**src/rtl/ififo_pkg.sv**
```systemverilog
// Shared definitions for the fetch -> dispatch instruction FIFO.
// Fetch and dispatch both import ififo_entry_t from here so the packet
// layout is defined exactly once.
package ififo_pkg;

    localparam int INSTR_WIDTH = 32;
    localparam int ADDR_WIDTH  = 32;
    localparam int IFIFO_DEPTH = 8;

    // One predicted fetch packet (98 bits, instr in the MSBs).
    typedef struct packed {
        logic [INSTR_WIDTH-1:0] instr;
        logic [ADDR_WIDTH-1:0]  pc;
        logic                   is_cond_br;
        logic                   br_dir_pred;
        logic [ADDR_WIDTH-1:0]  br_target_pred;
    } ififo_entry_t;

    localparam int ENTRY_WIDTH = $bits(ififo_entry_t);

endpackage

```
**src/rtl/ififo_fifo_ptr_ctrl.sv**
```systemverilog
// Pointer bookkeeping for the instruction FIFO: read/write pointers with a
// wrap bit, full/empty/occupancy, and the flush/reset pointer clear.
module fifo_ptr_ctrl #(
    parameter int DEPTH     = 8,
    parameter int PTR_WIDTH = $clog2(DEPTH)
) (
    input  logic                 clk,
    input  logic                 rst,
    input  logic                 flush,
    input  logic                 push_valid,
    input  logic                 pop_ready,
    output logic                 enq,
    output logic                 full,
    output logic                 empty,
    output logic [PTR_WIDTH-1:0] wr_addr,
    output logic [PTR_WIDTH-1:0] rd_addr,
    output logic [PTR_WIDTH:0]   count
);

    localparam logic [PTR_WIDTH:0] PTR_ONE   = (PTR_WIDTH+1)'(1);
    localparam logic [PTR_WIDTH:0] DEPTH_CNT = (PTR_WIDTH+1)'(DEPTH);

    logic [PTR_WIDTH:0] wr_ptr;
    logic [PTR_WIDTH:0] rd_ptr;
    logic               deq;

    // Full/empty come only from the registered pointers, so neither handshake
    // output depends combinationally on the other side's input.
    always_comb begin
        empty   = (wr_ptr == rd_ptr);
        full    = (wr_ptr[PTR_WIDTH-1:0] == rd_ptr[PTR_WIDTH-1:0]) &&
                  (wr_ptr[PTR_WIDTH] != rd_ptr[PTR_WIDTH]);
        enq     = push_valid & ~full;
        deq     = pop_ready & ~empty;
        count   = wr_ptr - rd_ptr;
        wr_addr = wr_ptr[PTR_WIDTH-1:0];
        rd_addr = rd_ptr[PTR_WIDTH-1:0];
    end

    // Pointer update; reset and flush both return to the origin and drop any
    // same-cycle enqueue/dequeue.
    always_ff @(posedge clk) begin
        if (rst || flush) begin
            wr_ptr <= '0;
            rd_ptr <= '0;
        end else begin
            if (enq) wr_ptr <= wr_ptr + PTR_ONE;
            if (deq) rd_ptr <= rd_ptr + PTR_ONE;
        end
    end

    // Structural invariants of the handshake and the occupancy range.
    always_ff @(posedge clk) begin
        if (!rst) begin
            assert (!(enq && full))   else $error("ififo: enqueue while full");
            assert (!(deq && empty))  else $error("ififo: dequeue while empty");
            assert (count <= DEPTH_CNT) else $error("ififo: occupancy out of range");
        end
    end

endmodule

```
**src/rtl/ififo.sv**
```systemverilog
// Instruction FIFO between fetch and dispatch. Holds the entry storage and
// the head read mux; pointer control lives in fifo_ptr_ctrl.
module ififo
    import ififo_pkg::*;
#(
    parameter int DEPTH = IFIFO_DEPTH,
    localparam int PTR_WIDTH = $clog2(DEPTH)
) (
    input  logic                   clk,
    input  logic                   rst,
    input  logic                   fetch_ififo_valid,
    output logic                   fetch_ififo_ready,
    input  logic [ENTRY_WIDTH-1:0] fetch_ififo_data,
    output logic                   ififo_dispatch_valid,
    input  logic                   ififo_dispatch_ready,
    output logic [ENTRY_WIDTH-1:0] ififo_dispatch_data,
    input  logic                   flush,
    output logic [PTR_WIDTH:0]     ififo_count
);

    logic                   enq;
    logic                   full;
    logic                   empty;
    logic [PTR_WIDTH-1:0]   wr_addr;
    logic [PTR_WIDTH-1:0]   rd_addr;
    logic [ENTRY_WIDTH-1:0] storage [DEPTH];

    fifo_ptr_ctrl #(
        .DEPTH     (DEPTH),
        .PTR_WIDTH (PTR_WIDTH)
    ) u_ptr_ctrl (
        .clk        (clk),
        .rst        (rst),
        .flush      (flush),
        .push_valid (fetch_ififo_valid),
        .pop_ready  (ififo_dispatch_ready),
        .enq        (enq),
        .full       (full),
        .empty      (empty),
        .wr_addr    (wr_addr),
        .rd_addr    (rd_addr),
        .count      (ififo_count)
    );

    // Entry storage: cleared on reset, written on an accepted enqueue; a
    // flush suppresses the write but leaves existing contents in place.
    always_ff @(posedge clk) begin
        if (rst) begin
            for (int i = 0; i < DEPTH; i++) storage[i] <= '0;
        end else if (enq && !flush) begin
            storage[wr_addr] <= fetch_ififo_data;
        end
    end

    // Handshake outputs and the combinational head read (no empty bypass).
    always_comb begin
        fetch_ififo_ready    = ~full;
        ififo_dispatch_valid = ~empty;
        ififo_dispatch_data  = storage[rd_addr];
    end

endmodule
```
**config.mk**
```make
export PLATFORM = asap7
export DESIGN_NAME = ififo
export DESIGN_NICKNAME = d
export VERILOG_FILES = /design/src/rtl/ififo_pkg.sv /design/src/rtl/ififo_fifo_ptr_ctrl.sv /design/src/rtl/ififo.sv
export SDC_FILE = /design/constraint.sdc
export NUM_CORES = 1
export LEC_CHECK = 0
export BUFFER_PORTS_ARGS = -buffer_cell BUFx3_ASAP7_75t_R
export CELL_PAD_IN_SITES_DETAIL_PLACEMENT = 1
export CELL_PAD_IN_SITES_GLOBAL_PLACEMENT = 1
export CORE_MARGIN = 1.2
export CORE_UTILIZATION = 35
export CORNER = BC
export CTS_BUF_LIST = BUFx2_ASAP7_75t_R
export DETAILED_ROUTE_END_ITERATION = 16
export MAX_ROUTING_LAYER = M5
export PLACE_DENSITY_LB_ADDON = 0.12
export RECOVER_POWER = 25
export SYNTH_ARGS = -nofsm -noshare
export SYNTH_HDL_FRONTEND = slang
export SYNTH_SLANG_ARGS = --single-unit
```
**constraint.sdc**
```tcl
# times in ps, capacitances in fF
create_clock -name clk -period 549 [get_ports clk]
set_clock_uncertainty 15 [all_clocks]
set_input_delay 109.8 -clock clk [delete_from_list [all_inputs] [get_ports clk]]
set_output_delay 109.8 -clock clk [all_outputs]
set_load 1 [all_outputs]
```
==> load_flow_metrics.sql, run 1 <==
INSERT INTO impl_metrics (metric_group, metric, value, unit) VALUES
('clocking', 'worstSkewPairLatency', '103', 'ps'),
('global_route', 'grt_overflow_total', '0', ''),
('critical_path', 'r2r-end', 'storage[5][49]', ''),
('routing', 'route.detailed.wl_per_inst', '3.20', 'um'),
('synthesis', 'mappedNetlistNets', '5090', ''),
('cells_and_area', 'antenna_cells', '0', ''),
('routing', 'drc_errors', '0', ''),
('critical_path', 'timing.critical_path.slowest_stage_cell', 'OA211x2', ''),
('critical_path', 'worstSetupStartpointType', 'register', ''),
('clocking', 'max-clock-path-buffers', '3', ''),
('synthesis', 'synth.distinct_cells', '33', ''),
('routing', 'antenna_left', '0', ''),
('sta', 'hold_viol_final', '0', ''),
('power_and_ir_drop', 'clockPowerShare', '35.5', '%'),
('critical_path', 'critPathArrivalTime', '433', 'ps'),
('floorplanning', 'floorplan.die.width', '44.1', 'um'),
('synthesis', 'syn-mean-instance-area', '0.122', 'sq um'),
('power_and_ir_drop', 'power_frac_comb', '9.0', '%'),
('sta', 'rsz0062_at_grt', 'false', ''),
('run_status', 'violations', 'capacitance limit, slew limit, setup timing', ''),
('global_route', 'track_usage', '13.8', '%'),
('clocking', 'cts.htree.levels', '4', ''),
('global_route', 'grt_start_max_net_pins', '126', ''),
('floorplanning', 'core_area', '1720', 'sq um'),
('synthesis', 'yosys_warnings', '1', ''),
('sta', 'max_freq', '1.79', 'GHz'),
('run_status', 'result_of_the_run', 'complete, but fails checks', ''),
('power_and_ir_drop', 'int_pwr', '2.93', 'mW'),
('placed_design', 'io_buffers', '206', ''),
('power_and_ir_drop', 'switching_pwr', '1.08', 'mW'),
('critical_path', 'cp_top_delay_family', 'compound AO/OA/AOI/OAI gates', ''),
('sta', 'fin_ws', '-8.90', 'ps'),
('sta', 'setup_tns', '-30.5', 'ps'),
('critical_path', 'worst-r2r-setup-slack', '103', 'ps'),
('sta', 'max_slew.worst_pin.slew', '409', 'ps'),
('cells_and_area', 'fin_area', '635', 'sq um'),
('sta', 'final_period_minus_worst_setup_slack', '558', 'ps'),
('global_route', 'groute.layer.m4.usage', '2.20', '%'),
('cells_and_area', 'area_growth', '4.36', '%'),
('critical_path', 'crit_required', '424', 'ps'),
('synthesis', 'post_synth_instance_area', '609', 'sq um'),
('critical_path', 'worst-path-buf-inv', '2', ''),
('cells_and_area', 'layout.nets', '5165', ''),
('cells_and_area', 'final_common_cell', 'DFFHQNx1', ''),
('clocking', 'tritoncts.num_buffers', '153', ''),
('critical_path', 'critical_path_endpoint_category', 'primary output', ''),
('power_and_ir_drop', 'post-layout-total-power', '4.00', 'mW'),
('clocking', 'cts_tree', 'done', ''),
('flow_run', 'drv.max_cap_violation_count', '5', ''),
('worst_hold_path', 'worstHoldPathType', 'primary input to register', ''),
('floorplanning', 'die_area', '1950', 'sq um'),
('worst_hold_path', 'hold_path_depth', '3', ''),
('global_route', 'number_of_global_route_vias_before_repair', '41500', ''),
('critical_path', 'timing.setup.critical_path_class', 'register to primary output', ''),
('critical_path', 'maximum_fanout_count_along_the_critical_path', '103', ''),
('sta', 'final-setup-viol-count', '4', ''),
('routing', 'wl_m3', '8360', 'um'),
('sta', 'fin_hold_ws', '21.8', 'ps'),
('global_route', 'global_route.usage.m3', '21.0', '%'),
('critical_path', 'r2r_cells', '5', ''),
('routing', 'via_per_inst', '8.23', ''),
('routing', 'routed_wl', '17700', 'um'),
('cells_and_area', 'finish.utilization', '36.9', '%'),
('sta', 'maxSlewViolCount', '578', ''),
('cells_and_area', 'layout_fillers', '10400', ''),
('critical_path', 'critPathMaxStageDelay', '73', 'ps'),
('power_and_ir_drop', 'seq_power_share', '55.4', '%'),
('routing', 'wl_m2', '7950', 'um'),
('cells_and_area', 'most-common-layout-cells', 'DFFHQNx1, NOR2x1, AO21x1', ''),
('power_and_ir_drop', 'max-vdd-ir-drop', '1.46', 'mV'),
('critical_path', 'crit_path_cell_trace', 'BUFx6f > OA211x2 > OR3x1 > OA21x2 > BUFx3', '');
[worst min-delay path, cell delays in order]
cell and delay (ps):
BUFx2 11, BUFx3 16, AO21x1 17
[metrics by stage]
| stage | worst slack (ps) | cells |
|---|---|---|
| 6_report | -8.90 | 5544 |
| 3_5_place_dp | 10.4 | 5159 |
| 4_1_cts | 35.4 | 5513 |
| 3_3_place_gp | 24.4 | 5159 |
| 2_1_floorplan | 233 | 4985 |
| 5_1_grt | 0.687 | 5544 |
[cell type report]
cell class	count	area (sq um)	share of cell area (%)
clock inverters	29	1.72	0.271
inverters	308	13.7	2.16
well taps	383	11.2	1.76
multi-input cells	3387	322	50.7
clock buffers	227	16.5	2.60
repair buffers	415	38.5	6.06
flip-flops and latches	795	232	36.5
[flip-flops by register name, summed over array words and instances, names as in the netlist, named ones only]
| signal | cells |
|---|---|
| storage | 784 |
| u_ptr_ctrl.rd_ptr | 4 |
| u_ptr_ctrl.wr_ptr | 4 |
[cell families after synthesis]
logic type	share of synthesized area [%]
flops	38.1
compound gates	26.5
buf+inv	9.04
xor+xnor	0.165
fa+ha+maj	0.0670
simple gates	26.1
[power groups by stage]
stage	Clock [mW]	Combinational (mW)	Sequential, mW
after floorplan	0	0.220	2.30
after global placement	0	0.340	2.30
after detailed placement	0	0.340	2.30
after CTS	1.45	0.357	2.22
after global routing	1.54	0.379	2.22
final	1.42	0.362	2.22
[cells in the mapped netlist]
| cell | n | share of area [%] |
|---|---|---|
| OA21x2 | 294 | 4.9 |
| BUFx6f | 43 | 1.0 |
| OR2x2 | 100 | 1.4 |
| INVx1 | 307 | 2.2 |
| BUFx2 | 404 | 4.8 |
| AND5x1 | 1 | 0.019 |
| XOR2x2 | 1 | 0.026 |
| AO21x2 | 120 | 2.0 |
| NAND2x1 | 296 | 4.3 |
| OR3x1 | 101 | 1.5 |
| OA211x2 | 296 | 5.7 |
| BUFx12f | 5 | 0.22 |
| OR4x1 | 2 | 0.034 |
| NOR2x1 | 689 | 9.9 |
| AO21x1 | 667 | 9.6 |
| DFFHQNx1 | 795 | 38 |
| AND3x1 | 593 | 8.5 |
| BUFx3 | 18 | 0.26 |
| AOI21x1 | 1 | 0.019 |
| AO22x1 | 1 | 0.022 |
| NAND2x2 | 6 | 0.14 |
| XNOR2x1 | 3 | 0.086 |
| OAI22x1 | 98 | 2.3 |
| OR5x1 | 2 | 0.038 |
| OAI21x1 | 102 | 2.0 |
| AND5x2 | 5 | 0.24 |
| INVx3 | 1 | 0.012 |
| AND4x1 | 2 | 0.034 |
| AND2x2 | 2 | 0.029 |
| FAx1 | 2 | 0.067 |
| NOR2x2 | 1 | 0.024 |
| BUFx4f | 25 | 0.48 |
| XNOR2x2 | 2 | 0.053 |
[worst max path at each step]
stage	start	to	slack, ps	depth (start not counted)
4_1_cts	register	ififo_dispatch_data[29]	35	5
3_3_place_gp	rst	storage[1][78]	24	6
2_1_floorplan	register	ififo_dispatch_data[77]	233	8
6_report	register	ififo_dispatch_data[94]	-9	5
3_5_place_dp	rst	storage[1][78]	10	6
5_1_grt	register	ififo_dispatch_data[29]	0.7	5
[per-layer routing]
| metal | part of all wire, % | up-vias |
|---|---|---|
| M6 | 0 | 0 |
| M2 | 45 | 26400 |
| M5 | 2.2 | 0 |
| M3 | 47 | 1746 |
| M7 | 0 | - |
| M1 | - | 17100 |
| M4 | 5.8 | 335 |
[repair_timing]
| item | CTS | global route |
|---|---|---|
| hold buffers | 98 | 26 |
| resized for setup | 0 | 1 |
| setup endpoints to repair | 0 | 29 |
| endpoints found under the hold margin | 365 | 40 |
No activity file was read; power rests on OpenSTA's default activity.
==> inputs of run 2 (changes only) <==
--- a/config.mk
+++ b/config.mk
@@ -5,10 +5,11 @@
 export SDC_FILE = /design/constraint.sdc
 export NUM_CORES = 1
 export LEC_CHECK = 0
+export ABC_CLOCK_PERIOD_IN_PS = 549
 export BUFFER_PORTS_ARGS = -buffer_cell BUFx3_ASAP7_75t_R
 export CELL_PAD_IN_SITES_DETAIL_PLACEMENT = 1
 export CELL_PAD_IN_SITES_GLOBAL_PLACEMENT = 1
-export CORE_MARGIN = 1.2
+export CORE_MARGIN = 1
 export CORE_UTILIZATION = 35
 export CORNER = BC
 export CTS_BUF_LIST = BUFx2_ASAP7_75t_R
==> run 2 against run 1 <==
Net effect:
- the flow now finishes without violations
- flip-flop and latch count did not move
- routed wire length rose by 0.96%
- non-clock buffer count increased by 62
- largest cell class unchanged
- largest power group unchanged
==> load_flow_metrics.sql, run 2 (synthesized netlist as in run 1, its figures left out) <==
INSERT INTO impl_metrics (metric_group, metric, value, unit) VALUES
('run_status', 'result_of_the_run', 'finished clean', ''),
('power_and_ir_drop', 'power_density', '6310', 'nW/um^2'),
('placed_design', 'detailedPlace.worstSlack', '92.1', 'ps'),
('critical_path', 'path_depth', '6', ''),
('power_and_ir_drop', 'int_pwr', '2.93', 'mW'),
('worst_hold_path', 'hold_path_depth', '3', ''),
('power_and_ir_drop', 'power_frac_comb', '9.1', '%'),
('routing', 'antenna_left', '0', ''),
('sta', 'final_period_minus_worst_setup_slack', '516', 'ps'),
('cells_and_area', 'reg.largest.list', 'storage: 784 flops, u_ptr_ctrl.rd_ptr: 4 flops, u_ptr_ctrl.wr_ptr: 4 flops', ''),
('routing', 'via_per_inst', '8.19', ''),
('routing', 'routed_wl', '17900', 'um'),
('floorplanning', 'floorplan.die.width', '43.7', 'um'),
('sta', 'max-slew-margin-rel', '2.96', '%'),
('global_route', 'grt_start_max_net_pins', '141', ''),
('cells_and_area', 'final_common_cell', 'DFFHQNx1', ''),
('critical_path', 'r2r_cells', '6', ''),
('sta', 'maxSlewViolCount', '0', ''),
('sta', 'hold_viol_final', '0', ''),
('critical_path', 'critPathMaxStageDelay', '65', 'ps'),
('cells_and_area', 'area_growth', '5.12', '%'),
('floorplanning', 'floorplan.initialDensity', '35.2', '%'),
('clocking', 'max-clock-path-buffers', '3', ''),
('power_and_ir_drop', 'power.share.switching', '27.3', '%'),
('cells_and_area', 'layout.nets', '5227', ''),
('floorplanning', 'die_y', '43.7', 'um'),
('clocking', 'worst_setup_hold_path_clk_slew', '18', 'ps'),
('routing', 'route.detailed.wl_per_inst', '3.18', 'um'),
('clocking', 'cts_tree', 'done', ''),
('critical_path', 'timing.setup.critical_path_class', 'register to primary output', ''),
('floorplanning', 'io_pins', '207', ''),
('critical_path', 'critPathArrivalTime', '391', 'ps'),
('critical_path', 'worstSetupStartpointType', 'register', ''),
('sta', 'setup_tns', '0', 'ps'),
('clocking', 'ctsRootBufferMaster', 'BUFx2', ''),
('global_route', 'number_of_global_route_vias_before_repair', '42000', ''),
('critical_path', 'timing.critical_path.slowest_stage_cell', 'DFFHQNx3', ''),
('power_and_ir_drop', 'reported_leakage_power', '453', 'nW'),
('critical_path', 'crit_path_frequent_cell', 'BUFx3', ''),
('cells_and_area', 'drive_gt1_share', '30.1', '%'),
('worst_hold_path', 'worstHoldPathType', 'primary input to register', ''),
('routing', 'drt_iter0_markers', '736', ''),
('critical_path', 'maximum_fanout_count_along_the_critical_path', '103', ''),
('power_and_ir_drop', 'max-vdd-ir-drop', '1.58', 'mV'),
('placed_design', 'detailed_placement_wirelength_estimate', '9380', 'um'),
('floorplanning', 'core_area', '1730', 'sq um'),
('placed_design', 'io_buffers', '206', ''),
('sta', 'final-setup-viol-count', '0', ''),
('routing', 'route.vias.total', '46000', ''),
('sta', 'max_freq', '1.94', 'GHz'),
('critical_path', 'cp_top_delay_family', 'compound AO/OA/AOI/OAI gates', ''),
('critical_path', 'critical_path_endpoint_category', 'primary output', ''),
('critical_path', 'worst-path-buf-inv', '3', ''),
('clocking', 'worstSkewPairLatency', '105', 'ps'),
('floorplanning', 'std_cell_rows', '154', ''),
('power_and_ir_drop', 'clockPowerShare', '35.9', '%'),
('cells_and_area', 'layout_fillers', '10500', ''),
('flow_run', 'drv.max_cap_violation_count', '0', ''),
('clocking', 'tritoncts.num_buffers', '153', ''),
('cells_and_area', 'most-common-layout-cells', 'DFFHQNx1, NOR2x1, AO21x1', ''),
('critical_path', 'crit_path_cell_trace', 'BUFx3 > BUFx6f > OA211x2 > OR3x1 > OA21x2 > BUFx3', ''),
('global_route', 'grt_overflow_total', '0', ''),
('sta', 'rsz0062_at_grt', 'false', ''),
('sta', 'max_slew.worst_pin.slew', '311', 'ps'),
('clocking', 'cts_num_sinks', '795', ''),
('power_and_ir_drop', 'switching_pwr', '1.10', 'mW'),
('clocking', 'cts.htree.levels', '4', ''),
('routing', 'drc_errors', '0', ''),
('cells_and_area', 'antenna_cells', '0', ''),
('sta', 'min_period_over_period', '94.0', '%'),
('placed_design', 'globalplace.congestion', '0.605', ''),
('cells_and_area', 'largest_register', 'storage', ''),
('sta', 'fin_ws', '32.8', 'ps'),
('floorplanning', 'die_area', '1910', 'sq um'),
('global_route', 'grt_first_pass_wirelength', '25800', 'um'),
('power_and_ir_drop', 'seq_power_share', '55.0', '%'),
('routing', 'number_of_iterations_in_the_first_detailed_routing_pass', '4', ''),
('global_route', 'track_usage', '14.2', '%'),
('critical_path', 'crit_required', '424', 'ps'),
('cells_and_area', 'flip_flop_count_of_the_largest_register_after_layout', '784', '');
-- run 2: cell types whose count changed in the layout (fill, tap and decap cells not counted), sizes merged --
cell  previous run  this run
INV            337       347
BUF            642       703
-- run 2: cell type report --
| type | instances | area, sq um | share of cell area (%) |
|---|---|---|---|
| clock buffers | 226 | 16.5 | 2.57 |
| multi-input cells | 3387 | 322 | 50.3 |
| inverters | 308 | 13.7 | 2.14 |
| clock inverters | 39 | 2.43 | 0.380 |
| repair buffers | 477 | 42.3 | 6.61 |
| well taps | 386 | 11.3 | 1.76 |
| flip-flops and latches | 795 | 232 | 36.2 |
-- run 2: worst register-to-register path, stage delays in order (launching register included) --
cell,delay (ps)
DFFHQNx1,70
XNOR2x1,29
AND4x2,78
INVx11,46
NAND2x1,144
BUFx3,63
AO21x1,42
-- run 2: path summary, 6_finish.rpt --
check	end	start	slack, ps
worst max-delay path	ififo_dispatch_data[16]	register	33
worst min-delay path	storage[7][1]	rst	20
worst max register to register	storage[3][23]	u_ptr_ctrl.wr_ptr[2]	51
worst min register to register	storage[7][33]	storage[7][33]	32
-- run 2: timing repair --
action | CTS | global route
hold buffers | 100 | 70
gates cloned | 0 | 0
pin swaps | 1 | 6
gates resized for setup | 1 | 5
setup buffers | 1 | 6
hold endpoints to repair | 469 | 120
setup endpoints to repair | 34 | 32
-- run 2: layer usage --
layer / vias up / wire (um) / GRT usage (%)
M1: 17200 / - / -
M2: 26700 / 8040 / 27.5
M3: 1757 / 8420 / 21.6
M4: 320 / 1040 / 2.22
M5: 0 / 387 / 1.98
M6: 0 / 0 / -
M7: - / 0 / -
-- run 2: stage by stage --
| stage | hold slack [ps] | instances | instance area, sq um | util [%] | total power, mW |
|---|---|---|---|---|---|
| 4_1_cts | 0.190 | 5537 | 634 | 36.6 | 4.05 |
| 2_1_floorplan | 30.8 | 4985 | 609 | - | 2.52 |
| 6_report | 20.5 | 5618 | 640 | 37.0 | 4.04 |
| 3_3_place_gp | 31.7 | 5171 | 607 | 35.1 | 2.64 |
| 5_1_grt | 0.207 | 5618 | 640 | 37.0 | 4.17 |
| 3_5_place_dp | 31.8 | 5171 | 607 | 35.1 | 2.64 |
-- run 2: power groups by stage --
stage	clock (mW)	sequential (mW)	combinational, mW
CTS	1.47	2.22	0.357
finish	1.45	2.22	0.369
global route	1.56	2.22	0.385
detailed placement	0	2.30	0.339
global placement	0	2.30	0.340
floorplan	0	2.30	0.220
==> inputs of run 3 (changes only) <==
--- a/config.mk
+++ b/config.mk
@@ -5,6 +5,7 @@
 export SDC_FILE = /design/constraint.sdc
 export NUM_CORES = 1
 export LEC_CHECK = 0
+export ABC_AREA = 1
 export ABC_CLOCK_PERIOD_IN_PS = 549
 export BUFFER_PORTS_ARGS = -buffer_cell BUFx3_ASAP7_75t_R
 export CELL_PAD_IN_SITES_DETAIL_PLACEMENT = 1
==> run 3 against run 2 <==
Net effect:
- the run now ends with capacitance limit, slew limit unresolved
- routed wire length down 9.0%
- sequential power about the same
- worst setup slack worse by 0.77 ps
- clock power down 5%
- synthesized area down 3.1%
- synthesized cell count down 19%
- final cell count down 19%
- maximum frequency down 0.15%
- critical path type unchanged
- critical endpoint is now ififo_dispatch_data[54]
- highest routed layer unchanged
==> load_flow_metrics.sql, run 3 <==
INSERT INTO impl_metrics (metric_group, metric, value, unit) VALUES
('clocking', 'max-clock-path-buffers', '3', ''),
('run_status', 'violations', 'capacitance limit, slew limit', ''),
('power_and_ir_drop', 'max-vdd-ir-drop', '1.53', 'mV'),
('clocking', 'cts.htree.levels', '4', ''),
('synthesis', 'main_combinational_cell_family_by_area_after_synthesis', 'compound AO/OA/AOI/OAI gates', ''),
('synthesis', 'post-synth-top-area-cell', 'DFFHQNx1', ''),
('synthesis', 'synth.most_common_cell', 'AO21x1', ''),
('sta', 'max_slew.worst_pin.slew', '427', 'ps'),
('sta', 'hold_viol_final', '0', ''),
('flow_run', 'drv.max_cap_violation_count', '4', ''),
('synthesis', 'yosys.area.top_type_share', '39.3', '%'),
('critical_path', 'crit_path_cell_trace', 'INVx3 > BUFx6f > AO21x1 > AO21x1 > AO21x1 > NAND2x1 > BUFx3', ''),
('clocking', 'cts_tree', 'done', ''),
('power_and_ir_drop', 'power_density', '6590', 'nW/um^2'),
('floorplanning', 'io_pins', '207', ''),
('synthesis', 'mappedNetlistNets', '4141', ''),
('synthesis', 'synth-seq-cells', '795', ''),
('synthesis', 'yosys_most_used_dff', 'DFFHQNx1', ''),
('synthesis', 'synth_adder_area_share', '0.0692', '%'),
('clocking', 'ctsRootBufferMaster', 'BUFx2', ''),
('synthesis', 'post_synth_xor_area_fraction', '0.220', '%'),
('critical_path', 'timing.critical_path.slowest_stage_cell', 'DFFHQNx3', ''),
('synthesis', 'synth.distinct_cells', '22', ''),
('cells_and_area', 'final_common_cell', 'AO21x1', ''),
('worst_hold_path', 'hold_path_depth', '4', ''),
('synthesis', 'post_synth_and_or_nand_nor_area_fraction', '23.3', '%'),
('synthesis', 'synth.area.top_cells', 'DFFHQNx1, NAND3x1, OAI21x1', ''),
('critical_path', 'crit_path_frequent_cell', 'AO21x1', ''),
('power_and_ir_drop', 'reported_leakage_power', '377', 'nW'),
('global_route', 'grt_first_pass_wirelength', '23400', 'um'),
('synthesis', 'post_synth_instance_area', '590', 'sq um'),
('cells_and_area', 'most-common-layout-cells', 'AO21x1, OAI21x1, DFFHQNx1', ''),
('global_route', 'track_usage', '13.5', '%'),
('routing', 'via_per_inst', '8.61', ''),
('run_status', 'result_of_the_run', 'complete, but fails checks', ''),
('global_route', 'grt_start_max_net_pins', '114', ''),
('critical_path', 'critical_path_endpoint_category', 'primary output', ''),
('routing', 'drt_iter0_markers', '575', ''),
('routing', 'antenna_left', '0', ''),
('sta', 'setup_tns', '0', 'ps'),
('sta', 'final-setup-viol-count', '0', ''),
('placed_design', 'io_buffers', '206', ''),
('critical_path', 'r2r_cells', '5', ''),
('cells_and_area', 'drive_gt1_share', '16.1', '%'),
('routing', 'route.vias.total', '39200', ''),
('synthesis', 'synth_commonest_cells', 'AO21x1, DFFHQNx1, OAI21x1', ''),
('clocking', 'worst_setup_hold_path_clk_slew', '20', 'ps'),
('sta', 'rsz0062_at_grt', 'false', ''),
('critical_path', 'worst-path-buf-inv', '3', ''),
('floorplanning', 'floorplan.die.width', '43.1', 'um'),
('worst_hold_path', 'hold_path_end', 'u_ptr_ctrl.wr_ptr[0]', ''),
('placed_design', 'detailed_placement_wirelength_estimate', '9090', 'um'),
('synthesis', 'syn-mean-instance-area', '0.146', 'sq um'),
('critical_path', 'maximum_fanout_count_along_the_critical_path', '48', ''),
('routing', 'route.detailed.wl_per_inst', '3.58', 'um'),
('clocking', 'worstSkewPairLatency', '103', 'ps'),
('critical_path', 'cp_top_delay_family', 'buffers and inverters', ''),
('sta', 'min_period_over_period', '94.2', '%'),
('critical_path', 'critPathArrivalTime', '392', 'ps'),
('power_and_ir_drop', 'post-layout-total-power', '4.06', 'mW'),
('floorplanning', 'die_area', '1850', 'sq um'),
('floorplanning', 'std_cell_rows', '151', ''),
('critical_path', 'r2r-end', 'storage[3][56]', ''),
('synthesis', 'synth_compound_area_share', '30.4', '%'),
('cells_and_area', 'layout.nets', '4191', ''),
('sta', 'final_period_minus_worst_setup_slack', '517', 'ps'),
('cells_and_area', 'flip_flop_count_of_the_largest_register_after_layout', '784', ''),
('cells_and_area', 'reg.largest.list', 'storage: 784 flops, u_ptr_ctrl.rd_ptr: 4 flops, u_ptr_ctrl.wr_ptr: 4 flops', ''),
('critical_path', 'critPathMaxStageDelay', '59', 'ps'),
('synthesis', 'yosys_warnings', '1', ''),
('critical_path', 'worstSetupStartpointType', 'register', ''),
('synthesis', 'sequential_fraction_of_the_synthesis_area', '39.3', '%'),
('synthesis', 'syn-instance-count', '4036', ''),
('cells_and_area', 'area_growth', '4.37', '%'),
('worst_hold_path', 'worstHoldPathType', 'primary input to register', ''),
('cells_and_area', 'largest_register', 'storage', ''),
('floorplanning', 'floorplan.initialDensity', '35.3', '%'),
('floorplanning', 'core_area', '1670', 'sq um'),
('worst_hold_path', 'min-delay-start', 'fetch_ififo_valid', ''),
('synthesis', 'postSynth.asyncResetShare', '0', '%'),
('critical_path', 'timing.setup.critical_path_class', 'register to primary output', ''),
('clocking', 'tritoncts.num_buffers', '154', ''),
('routing', 'number_of_iterations_in_the_first_detailed_routing_pass', '4', ''),
('critical_path', 'crit_required', '424', 'ps'),
('routing', 'drc_errors', '0', ''),
('sta', 'max_freq', '1.93', 'GHz'),
('sta', 'maxSlewViolCount', '291', ''),
('sta', 'max-slew-margin-rel', '-33.4', '%'),
('critical_path', 'startpoint_of_the_most_critical_register_to_register_path', 'u_ptr_ctrl.wr_ptr[1]', ''),
('floorplanning', 'die_y', '43.1', 'um'),
('global_route', 'number_of_global_route_vias_before_repair', '36300', ''),
('routing', 'routed_wl', '16300', 'um'),
('clocking', 'cts_num_sinks', '795', ''),
('critical_path', 'worst-r2r-setup-slack', '53', 'ps'),
('cells_and_area', 'antenna_cells', '0', ''),
('placed_design', 'globalplace.congestion', '0.568', ''),
('global_route', 'grt_overflow_total', '0', '');
==> run 3: cell types whose count changed after synthesis, sizes merged, moves of 101 or more <==
cell,delta
NAND2,-198
OAI21,+692
INV,-282
AO21,+195
NAND3,+785
AND3,-586
OA21,-291
OR3,-101
NOR2,-677
OA211,-296
==> run 3: worst reg2reg max path, stage by stage (launching register included) <==
cell      delay (ps)
DFFHQNx1          71
NOR2x1            29
AND2x2            74
BUFx2            145
NAND3x1          137
OAI21x1           14
==> run 3: final cells by class <==
| type | instances | area, sq um |
|---|---|---|
| fillers | 9203 | 1060 |
| multi-input cells | 2708 | 319 |
| flip-flops and latches | 795 | 232 |
| repair buffers | 401 | 35.4 |
| clock buffers | 219 | 16.0 |
| well taps | 378 | 11.0 |
| clock inverters | 23 | 1.36 |
| inverters | 26 | 1.25 |
==> run 3: metal layers <==
metal	vias to the layer above	wire, um	track usage (%)
M2	23300	7300	25.5
M1	14300	-	-
M7	-	0	-
M5	0	378	2.34
M3	1212	7810	20.6
M6	0	0	-
M4	330	786	2.13
==> run 3: kinds of logic (layout without fill, tap and decap cells) <==
logic type	after synthesis	in the layout
adders and majority gates	2	2
and+or+nand+nor	914	914
AOI/OAI and AO/OA	1784	1784
DFF	795	795
buffers and inverters	533	669
xor gates and xnor gates	8	8
==> run 3: where the power goes <==
part / internal (mW) / switching [mW] / leakage [nW]
clock: 0.531 / 0.850 / 10.3
combinational: 0.145 / 0.312 / 236
sequential: 2.20 / 0.0165 / 131
==> run 3: per-stage QoR <==
| step | hold slack (ps) | utilization (%) | cell area [sq um] | cells | setup slack (ps) |
|---|---|---|---|---|---|
| after floorplan | 18.4 | - | 590 | 4036 | 250 |
| after global placement | 19.0 | 35.5 | 595 | 4225 | 125 |
| after detailed placement | 19.4 | 35.5 | 595 | 4225 | 125 |
| after CTS | 0.214 | 36.6 | 613 | 4485 | 14.4 |
| after global routing | -2.10 | 36.8 | 616 | 4550 | 4.18 |
| final | 19.1 | 36.8 | 616 | 4550 | 32.0 |
==> run 3: worst max path at each step <==
stage | cells past startpoint | startpoint | to | slack, ps
2_1_floorplan | 8 | register | ififo_dispatch_data[77] | 250
3_3_place_gp | 7 | register | ififo_dispatch_data[54] | 125
3_5_place_dp | 7 | register | ififo_dispatch_data[54] | 125
4_1_cts | 7 | register | ififo_dispatch_data[54] | 14
5_1_grt | 7 | register | ififo_dispatch_data[54] | 4
6_report | 7 | register | ififo_dispatch_data[54] | 32
==> run 3: repair_timing <==
item,CTS,global route
endpoints found under the hold margin,62,298
gates resized for setup,1,1
cloned,0,0
hold buffers,18,64
setup buffers,0,1
endpoints found under the setup margin,1,13
